### config.mk
export PLATFORM = asap7
export DESIGN_NAME = dmem_arbiter
export DESIGN_NICKNAME = d
export VERILOG_FILES = /design/src/rtl/dmem_arbiter.sv
export SDC_FILE = /design/constraint.sdc
export NUM_CORES = 1
export LEC_CHECK = 0
export BUFFER_PORTS_ARGS = -buffer_cell BUFx4_ASAP7_75t_R
export CORE_ASPECT_RATIO = 1.25
export CORE_UTILIZATION = 47
export CORNER = TC
export CTS_CLUSTER_DIAMETER = 10
export DETAILED_ROUTE_END_ITERATION = 8
export GPL_ROUTABILITY_DRIVEN = 0
export GPL_TIMING_DRIVEN = 0
export PLACE_DENSITY = 0.83
export RECOVER_POWER = 50
export REMOVE_ABC_BUFFERS = 1
export SLEW_MARGIN = 0
export SYNTH_ARGS = -nofsm -noshare
export SYNTH_HDL_FRONTEND = slang
export SYNTH_SLANG_ARGS = --single-unit
### constraint.sdc
# times in ps, capacitances in fF
create_clock -name clk -period 390 [get_ports clk]
set_input_delay 78 -clock clk [delete_from_list [all_inputs] [get_ports clk]]
set_output_delay 78 -clock clk [all_outputs]
set_load 2 [all_outputs]
### src/rtl/dmem_arbiter.sv
// rtl/dmem_arbiter.sv - two-requester data-memory arbiter; define DMEM_ARBITER_RR_EN for round-robin grants
module dmem_arbiter #(
  parameter int RESP_TIMEOUT = 255
) (
  input  logic        clk,
  input  logic        resetn,
  input  logic        m0_req_valid,
  output logic        m0_req_ready,
  input  logic [31:0] m0_req_addr,
  input  logic [31:0] m0_req_wdata,
  input  logic [3:0]  m0_req_wmask,
  input  logic        m0_req_write,
  output logic        m0_resp_valid,
  input  logic        m0_resp_ready,
  output logic [31:0] m0_resp_rdata,
  input  logic        m1_req_valid,
  output logic        m1_req_ready,
  input  logic [31:0] m1_req_addr,
  input  logic [31:0] m1_req_wdata,
  input  logic [3:0]  m1_req_wmask,
  input  logic        m1_req_write,
  output logic        m1_resp_valid,
  input  logic        m1_resp_ready,
  output logic [31:0] m1_resp_rdata,
  output logic        mem_req_valid,
  input  logic        mem_req_ready,
  output logic [31:0] mem_req_addr,
  output logic [31:0] mem_req_wdata,
  output logic [3:0]  mem_req_wmask,
  output logic        mem_req_write,
  input  logic        mem_resp_valid,
  output logic        mem_resp_ready,
  input  logic [31:0] mem_resp_rdata,
  output logic        grant_id,
  output logic        busy,
  output logic        timeout_err
);

  typedef enum logic [1:0] {ST_IDLE, ST_REQ, ST_RESP} state_e;

  // Counter value seen in the RESP cycle where the timeout is reached, and its saturation value.
  localparam logic [7:0] TO_LAST = 8'(RESP_TIMEOUT - 1);
  localparam logic [7:0] TO_MAX  = 8'(RESP_TIMEOUT);

  state_e      state_q, state_d;
  logic [31:0] addr_q, addr_d;
  logic [31:0] wdata_q, wdata_d;
  logic [3:0]  wmask_q, wmask_d;
  logic        write_q, write_d;
  logic        grant_q, grant_d;
  logic [7:0]  cnt_q, cnt_d;

  logic        win_valid;
  logic        win_id;
  logic        rdy0, rdy1;
  logic        forced;
  logic        resp_v;
  logic        up_ready;
  logic [31:0] resp_rdata;

  assign win_valid = m0_req_valid | m1_req_valid;

`ifdef DMEM_ARBITER_RR_EN
  logic last_q, last_d;

  // Winner selection: under contention the requester not granted last time wins.
  always_comb begin
    win_id = ~m0_req_valid;
    if (m0_req_valid && m1_req_valid) win_id = ~last_q;
  end

  assign last_d = (state_q == ST_IDLE && win_valid) ? win_id : last_q;

  // Last-grant register, reset so that m0 wins the first contended grant.
  always_ff @(posedge clk or negedge resetn) begin
    if (!resetn) last_q <= 1'b1;
    else         last_q <= last_d;
  end
`else
  // Fixed priority: m0 wins whenever it is requesting.
  assign win_id = ~m0_req_valid;
`endif

  assign up_ready = grant_q ? m1_resp_ready : m0_resp_ready;
  // A forced completion stands in only while the memory has not answered.
  assign forced   = (state_q == ST_RESP) && !mem_resp_valid && (cnt_q >= TO_LAST);

  // Next-state and output decode for the IDLE/REQ/RESP sequence.
  always_comb begin
    state_d        = state_q;
    addr_d         = addr_q;
    wdata_d        = wdata_q;
    wmask_d        = wmask_q;
    write_d        = write_q;
    grant_d        = grant_q;
    cnt_d          = cnt_q;
    rdy0           = 1'b0;
    rdy1           = 1'b0;
    mem_req_valid  = 1'b0;
    mem_resp_ready = 1'b1;
    resp_v         = 1'b0;
    m0_resp_valid  = 1'b0;
    m1_resp_valid  = 1'b0;
    resp_rdata     = mem_resp_rdata;
    timeout_err    = 1'b0;
    case (state_q)
      ST_IDLE: begin
        if (win_valid) begin
          rdy0    = ~win_id;
          rdy1    = win_id;
          addr_d  = win_id ? m1_req_addr  : m0_req_addr;
          wdata_d = win_id ? m1_req_wdata : m0_req_wdata;
          wmask_d = win_id ? m1_req_wmask : m0_req_wmask;
          write_d = win_id ? m1_req_write : m0_req_write;
          grant_d = win_id;
          state_d = ST_REQ;
        end
      end
      ST_REQ: begin
        mem_req_valid = 1'b1;
        if (mem_req_ready) begin
          state_d = write_q ? ST_IDLE : ST_RESP;
          cnt_d   = 8'd0;
        end
      end
      ST_RESP: begin
        resp_v         = mem_resp_valid | forced;
        m0_resp_valid  = resp_v & ~grant_q;
        m1_resp_valid  = resp_v & grant_q;
        mem_resp_ready = up_ready;
        if (forced) begin
          resp_rdata  = 32'hDEADBEEF;
          timeout_err = (cnt_q == TO_LAST);
        end
        if (!mem_resp_valid && cnt_q != TO_MAX) cnt_d = cnt_q + 8'd1;
        if (resp_v && up_ready) state_d = ST_IDLE;
      end
      default: state_d = ST_IDLE;
    endcase
  end

  // Upstream ready is masked by reset so nothing is accepted while resetn is low.
  assign m0_req_ready  = rdy0 & resetn;
  assign m1_req_ready  = rdy1 & resetn;
  assign m0_resp_rdata = resp_rdata;
  assign m1_resp_rdata = resp_rdata;
  assign mem_req_addr  = addr_q;
  assign mem_req_wdata = wdata_q;
  assign mem_req_wmask = wmask_q;
  assign mem_req_write = write_q;
  assign grant_id      = grant_q;
  assign busy          = (state_q != ST_IDLE);

  // State, latched request and timeout counter registers.
  always_ff @(posedge clk or negedge resetn) begin
    if (!resetn) begin
      state_q <= ST_IDLE;
      addr_q  <= '0;
      wdata_q <= '0;
      wmask_q <= '0;
      write_q <= 1'b0;
      grant_q <= 1'b0;
      cnt_q   <= '0;
    end else begin
      state_q <= state_d;
      addr_q  <= addr_d;
      wdata_q <= wdata_d;
      wmask_q <= wmask_d;
      write_q <= write_d;
      grant_q <= grant_d;
      cnt_q   <= cnt_d;
    end
  end

endmodule

==> qor.txt, run 1 <==
Chip Height - 16.1 µm
Wire length on M4 - 290 µm
Routed vias - 6527
Root buffer cell - BUFx4_ASAP7_75t_R
Worst endpoint data arrival time - 328 ps
Antenna diode count - 0
Hold_buf cts - 0
Clock Sink Count - 80
Global-route wire length before repair - 3.21 mm
Cell area power density - 12100 mW/mm²
Kind of end point of the critical path - output pin
Mapped cell area - 74.5 µm²
Fin crit share - 104%
Core area - 155 µm²
Cell seen most often among critical-path stages - BUFx6f_ASAP7_75t_R
Width of the die - 13.3 µm
Wire length on M2 - 668 µm
Crit path max-delay cell type - DFFASRHQNx1_ASAP7_75t_R
Count of pins over their slew limit - 0
Congestion Overflow GR - 0
Sum of net half-perimeters after detailed placement - 1.58 mm
Kind of critical path - reg -> out
Crit-path cells - OR4x1, OR4x2, NOR2x2, BUFx6f, OR2x6, BUFx6f
Wirelength per Cell - 1.97 µm
Buffer and inverter count on the worst path - 2
Routed wire length on M3 - 982 µm
Worst IR Drop VDD - 0.00578 V
Sequential cell area - 30.3 µm²
Number of instances in the synthesized netlist - 590
Worst slew margin relative to its limit - 32.7%
Timing-limited maximum frequency - 2470 MHz
Area of the multi-input gates - 33.5 µm²
Non-Filler Cell Area, Final - 117 µm²
Initial Util - 48.2%
Count of placed standard cells in the final layout, fillers left out - 1063
Commonest cells after routing, fill and taps aside - BUFx4_ASAP7_75t_R, INVx1_ASAP7_75t_R, DFFASRHQNx1_ASAP7_75t_R, TIEHIx1_ASAP7_75t_R, OA211x2_ASAP7_75t_R
Final worst path period need - 406 ps
Net count reported at finish - 1135
Number of synthesized register bits - 80
Utilization after layout - 75.5%
Synthesis-to-finish area growth - 56.7%
Number of top-level design ports - 320
Clock-pin slew of the registers on the worst-case setup and hold paths - 27 ps
Static leakage - 100 nW
Largest net degree at the start of global routing - 83
Final number of setup-violating endpoints - 67
Inserted Clock Buffers - 9
Final hold violations - 0
Highest net fanout along the worst path - 6
# rows - 51
Proportion of layout cells with a drive suffix above 1 - 49.9%
Detailed-router iteration count before antenna repair - 4
Number of vias per cell - 6.14
CTS tree - built
MaxCap Viol Count - 0
Worst Clk Skew - 3.50 ps
Total length of routed wires - 2.09 mm
Number of fill cells - 770
Deepest level of the CTS H-tree - 3
Setup repair after global routing missed its margin - true
Remaining antenna violation count - 0
Min-Delay Path Class - in -> async
Total Routing Usage GR - 11.8%
Violations in the final reports - negative setup slack
Status - finished, violations left
Total instance count after detailed placement - 1034
Seq/Total Area, Yosys - 40.7%
Vias in the first global route - 6174
Area of the die - 213 µm²
Most frequent standard cell in the layout excluding fill and tap cells - BUFx4_ASAP7_75t_R
Number of warning messages in the yosys log - 1
Kind of start point of the critical path - flip-flop
DRC violation total after the first TritonRoute iteration - 145
Placed cell area - 110 µm²
Dominant delay contributor by cell family on the critical path - simple AND/OR/NAND/NOR gates
Number of port buffers - 319
Data required time of the worst path - 312 ps
Clock latency at the later pin of the worst-skew pair - 62 ps
Max stage delay on crit path - 69 ps
Mean Syn Cell Area - 0.126 µm²
Count of unique library cells instantiated by Yosys - 28
Transition time of the tightest slew-check pin - 215 ps
PnR Total Power - 1.42 mW
Remaining DRCs - 0
Clock Path Buffers - 2
Worst-case setup margin in the final layout - -15.6 ps
sequential cells by signal (all words and copies together), names as in the netlist:
register and count:
mem_req_addr 32, grant_id 1, state_q 2, cnt_q 8, mem_req_wmask 4, mem_req_write 1, mem_req_wdata 32
final timing paths:
check                                  start                end  slack (ps)  depth (start not counted)
max in group asynchronous             resetn  mem_req_wdata[15]         290                          1
hold reg to reg            mem_req_wdata[21]  mem_req_wdata[21]          56                          1
min in group clk               mem_req_ready         state_q[0]          49                          3
setup / recovery                    cnt_q[6]   m0_resp_rdata[6]         -16                          6
setup reg to reg                  state_q[1]   mem_req_addr[30]          74                          6
hold / removal                        resetn   mem_req_addr[29]          41                          1
stage by stage:
stage                     TNS [ps]  setup WS (ps)  hold WS (ps)
after floorplan             -17014           -285          56.0
after detailed placement      -669          -19.4          57.8
after CTS                     -711          -17.1          47.1
final                         -534          -15.6          40.7
after global placement      -26403           -430          57.3
after global routing         -1279          -27.8          44.4
layout make-up:
type | count | area share [%]
multi-input cells | 297 | 28.7
tie cells | 80 | 3.00
flip-flops and latches | 80 | 26.0
clock buffers | 11 | 1.14
well taps | 102 | 2.55
clock inverters | 4 | 0.275
inverters | 151 | 5.70
repair buffers | 338 | 32.6
report_power, final:
part / leakage [nW] / total [mW] / switching (mW) / internal (mW)
registers: 14.5 / 0.503 / 0.0930 / 0.410
clock network: 2.05 / 0.152 / 0.0847 / 0.0675
logic: 83.8 / 0.763 / 0.351 / 0.412
cells by family after synthesis:
| kind of cell | count (synthesis) | share of synthesized area, % |
|---|---|---|
| flip-flops | 80 | 40.7 |
| AO/OA/AOI/OAI | 158 | 24.8 |
| buffers and inverters | 215 | 15.6 |
| other | 1 | 0.0587 |
| AND/OR/NAND/NOR | 136 | 18.8 |
repair_timing:
action                                  4_1_cts  5_1_grt
cloned                                        4        0
pin swaps                                    21        9
setup buffers                                 8        2
resized for setup                            95       41
endpoints found under the setup margin       68       68
metal layers:
metal,vias up,global-route usage [%],part of all wire (%)
M1,2483,-,-
M2,3404,23.5,32
M3,497,22.8,47
M4,143,6.82,14
M5,0,5.40,7.2
M6,0,0,0
M7,-,0,0
synthesized netlist by cell type (all sizes together):
library cell	number	area [µm²]
INV	151	6.60
DFFASRHQN	80	30.3
OA211	75	8.75
NAND2	72	6.30
AOI21	71	8.28
BUF	64	5.04
OR2	26	4.08
AND2	12	1.11
AND3	6	0.525
OR3	6	0.525
NOR2	5	0.496
OA21	4	0.408
OR4	4	0.423
AND4	3	0.335
OAI21	3	0.350
AO21	2	0.175
AOI211	2	0.350
OR5	2	0.248
OAI22	1	0.146
TIEHI	1	0.0437
(Power assumes the default switching activity.)
==> run 2, diff against run 1 <==
CORE_ASPECT_RATIO = 0.9   (was 1.25)
GPL_TIMING_DRIVEN = 1   (was 0)
==> qor.txt, run 2 (synthesis gave the netlist of run 1 again) <==
Wirelength per Cell - 1.96 µm (was 1.97 µm)
Cell seen most often among critical-path stages - BUFx6f_ASAP7_75t_R (unchanged)
Antenna diode count - 0 (unchanged)
Chip Height - 13.9 µm (was 16.1 µm)
Worst-case setup margin in the final layout - -8.21 ps (was -15.6 ps)
Cell area power density - 12200 mW/mm² (was 12100 mW/mm²)
Count of pins over their slew limit - 67 (was 0)
Buffer and inverter count on the worst path - 2 (unchanged)
Status - finished, violations left (unchanged)
Synthesis-to-finish area growth - 53.1% (was 56.7%)
Initial Util - 48.5% (was 48.2%)
Largest net degree at the start of global routing - 67 (was 83)
Fin crit share - 102% (was 104%)
Pre-CTS setup slack - 32.7 ps (was -19.4 ps)
Width of the die - 15.3 µm (was 13.3 µm)
Clock Sink Count - 80 (unchanged)
Static leakage - 96.9 nW (was 100 nW)
Proportion of layout cells with a drive suffix above 1 - 49.5% (was 49.9%)
Net count reported at finish - 1130 (was 1135)
Transition time of the tightest slew-check pin - 411 ps (was 215 ps)
Global-route wire length before repair - 3.10 mm (was 3.21 mm)
Core area - 154 µm² (was 155 µm²)
Non-Filler Cell Area, Final - 114 µm² (was 117 µm²)
Part of the power in registers - 36.3% (was 35.5%)
Violations in the final reports - max-slew violations, negative setup slack (was negative setup slack)
Crit path max-delay cell type - DFFASRHQNx1_ASAP7_75t_R (unchanged)
Number of port buffers - 319 (unchanged)
Placed cell area - 109 µm² (was 110 µm²)
Most frequent standard cell in the layout excluding fill and tap cells - BUFx4_ASAP7_75t_R (unchanged)
Clock-pin slew of the registers on the worst-case setup and hold paths - 25 ps (was 27 ps)
Critical path depth in cells - 6 (unchanged)
Clock Path Buffers - 2 (unchanged)
Detailed-router iteration count before antenna repair - 4 (unchanged)
Kind of end point of the critical path - output pin (unchanged)
Remaining antenna violation count - 0 (unchanged)
Final worst path period need - 398 ps (was 406 ps)
Share of power burned in combinational logic - 53.1% (was 53.8%)
Highest net fanout along the worst path - 7 (was 6)
Root buffer cell - BUFx4_ASAP7_75t_R (unchanged)
CTS tree - built (unchanged)
Data required time of the worst path - 312 ps (about the same)
Timing-limited maximum frequency - 2510 MHz (was 2470 MHz)
Worst hold margin - 34.2 ps (was 40.7 ps)
Min-Delay Path Class - in -> async (unchanged)
Remaining DRCs - 0 (unchanged)
Part of the total power dissipated in the clock network - 10.6% (was 10.7%)
Inserted Clock Buffers - 9 (unchanged)
Number of vias per cell - 6.20 (was 6.14)
Hold_buf cts - 0 (unchanged)
Utilization after layout - 74.3% (was 75.5%)
Crit-path cells - OR4x1, OR4x2, NOR2x2, BUFx6f, OR2x6, BUFx6f (unchanged)
Register-to-Register Path Depth - 4 (was 6)
Kind of critical path - reg -> out (unchanged)
Routed wire length on M3 - 903 µm (was 982 µm)
Total length of routed wires - 2.04 mm (was 2.09 mm)
Clock latency at the later pin of the worst-skew pair - 64 ps (was 62 ps)
Final number of setup-violating endpoints - 67 (unchanged)
Switching power total - 0.514 mW (was 0.529 mW)
Setup repair after global routing missed its margin - true (unchanged)
Final hold violations - 0 (unchanged)
Sw Share - 37.1% (was 37.3%)
Sum of net half-perimeters after detailed placement - 1.62 mm (was 1.58 mm)
Deepest level of the CTS H-tree - 3 (unchanged)
Commonest cells after routing, fill and taps aside - BUFx4_ASAP7_75t_R, INVx1_ASAP7_75t_R, DFFASRHQNx1_ASAP7_75t_R, TIEHIx1_ASAP7_75t_R, OA211x2_ASAP7_75t_R (unchanged)
Congestion Overflow GR - 0 (unchanged)
Wire length on M2 - 663 µm (was 668 µm)
Worst Clk Skew - 4.37 ps (was 3.50 ps)
Routed vias - 6455 (was 6527)
Dominant delay contributor by cell family on the critical path - simple AND/OR/NAND/NOR gates (unchanged)
Worst slew margin relative to its limit - -28.3% (was 32.7%)
Vias in the first global route - 5999 (was 6174)
Wire length on M4 - 349 µm (was 290 µm)
Number of fill cells - 767 (was 770)
Worst IR Drop VDD - 0.00614 V (was 0.00578 V)
Max stage delay on crit path - 64 ps (was 69 ps)
Internal power contribution - 0.872 mW (was 0.889 mW)
Worst endpoint data arrival time - 320 ps (was 328 ps)
DRC violation total after the first TritonRoute iteration - 138 (was 145)
Number of top-level design ports - 320 (unchanged)
Area of the die - 213 µm² (about the same)
# rows - 43 (was 51)
Total Routing Usage GR - 11.5% (was 11.8%)
Kind of start point of the critical path - flip-flop (unchanged)
MaxCap Viol Count - 0 (unchanged)
[run 2: area by class of cell]
type	count	area, µm²	area share, %
Clock inverter	2	0.160	0.141
Inverter	151	6.65	5.83
Multi-Input combinational cell	294	32.8	28.7
Timing Repair Buffer	336	36.7	32.2
Tie cell	80	3.50	3.07
Sequential cell	80	30.3	26.6
Clock buffer	12	1.40	1.23
Tap cell	86	2.51	2.20
[run 2: routing by layer]
metal | share of wire, % | global-route usage, %
M2 | 33 | 23.4
M3 | 44 | 21.1
M4 | 17 | 8.50
M5 | 6.0 | 4.23
M6 | 0 | 0
M7 | 0 | 0
[run 2: repair_timing]
item,CTS,global route
setup buffers,3,0
pin swaps,23,6
endpoints found under the setup margin,67,67
gates cloned,3,0
resized for setup,113,3
[run 2: path summary, 6_finish.rpt]
kind,slack (ps),end,start
max,-8,m1_resp_rdata[27],cnt_q[6]
min,34,mem_req_addr[0],resetn
max reg2reg,4,mem_req_wdata[8],state_q[1]
min reg2reg,57,mem_req_addr[21],mem_req_addr[21]
max in group asynchronous,181,mem_req_wdata[0],resetn
min in group clk,48,grant_id,m0_req_valid
[run 2: worst reg2reg max path, stage by stage, from the launching register on]
cell and delay [ps]:
DFFASRHQNx1_ASAP7_75t_R 80, AND2x2_ASAP7_75t_R 39, OAI21x1_ASAP7_75t_R 20, BUFx2_ASAP7_75t_R 140, AOI21x1_ASAP7_75t_R 94
[run 2: stage by stage]
stage / total power [mW] / setup TNS (ps) / instances
after CTS: 1.39 / -428 / 1041
after global routing: 1.44 / -952 / 1041
final: 1.39 / -310 / 1041
after floorplan: 0.913 / -17014 / 605
after detailed placement: 1.24 / 0 / 1021
after global placement: 1.23 / 0 / 1021
[run 2: power groups by stage]
stage               logic (mW)  clock network (mW)  registers, mW
floorplan                0.415                   0          0.499
global placement         0.724                   0          0.509
detailed placement       0.729                   0          0.511
CTS                      0.738               0.148          0.504
global route             0.772               0.157          0.512
finish                   0.736               0.147          0.504
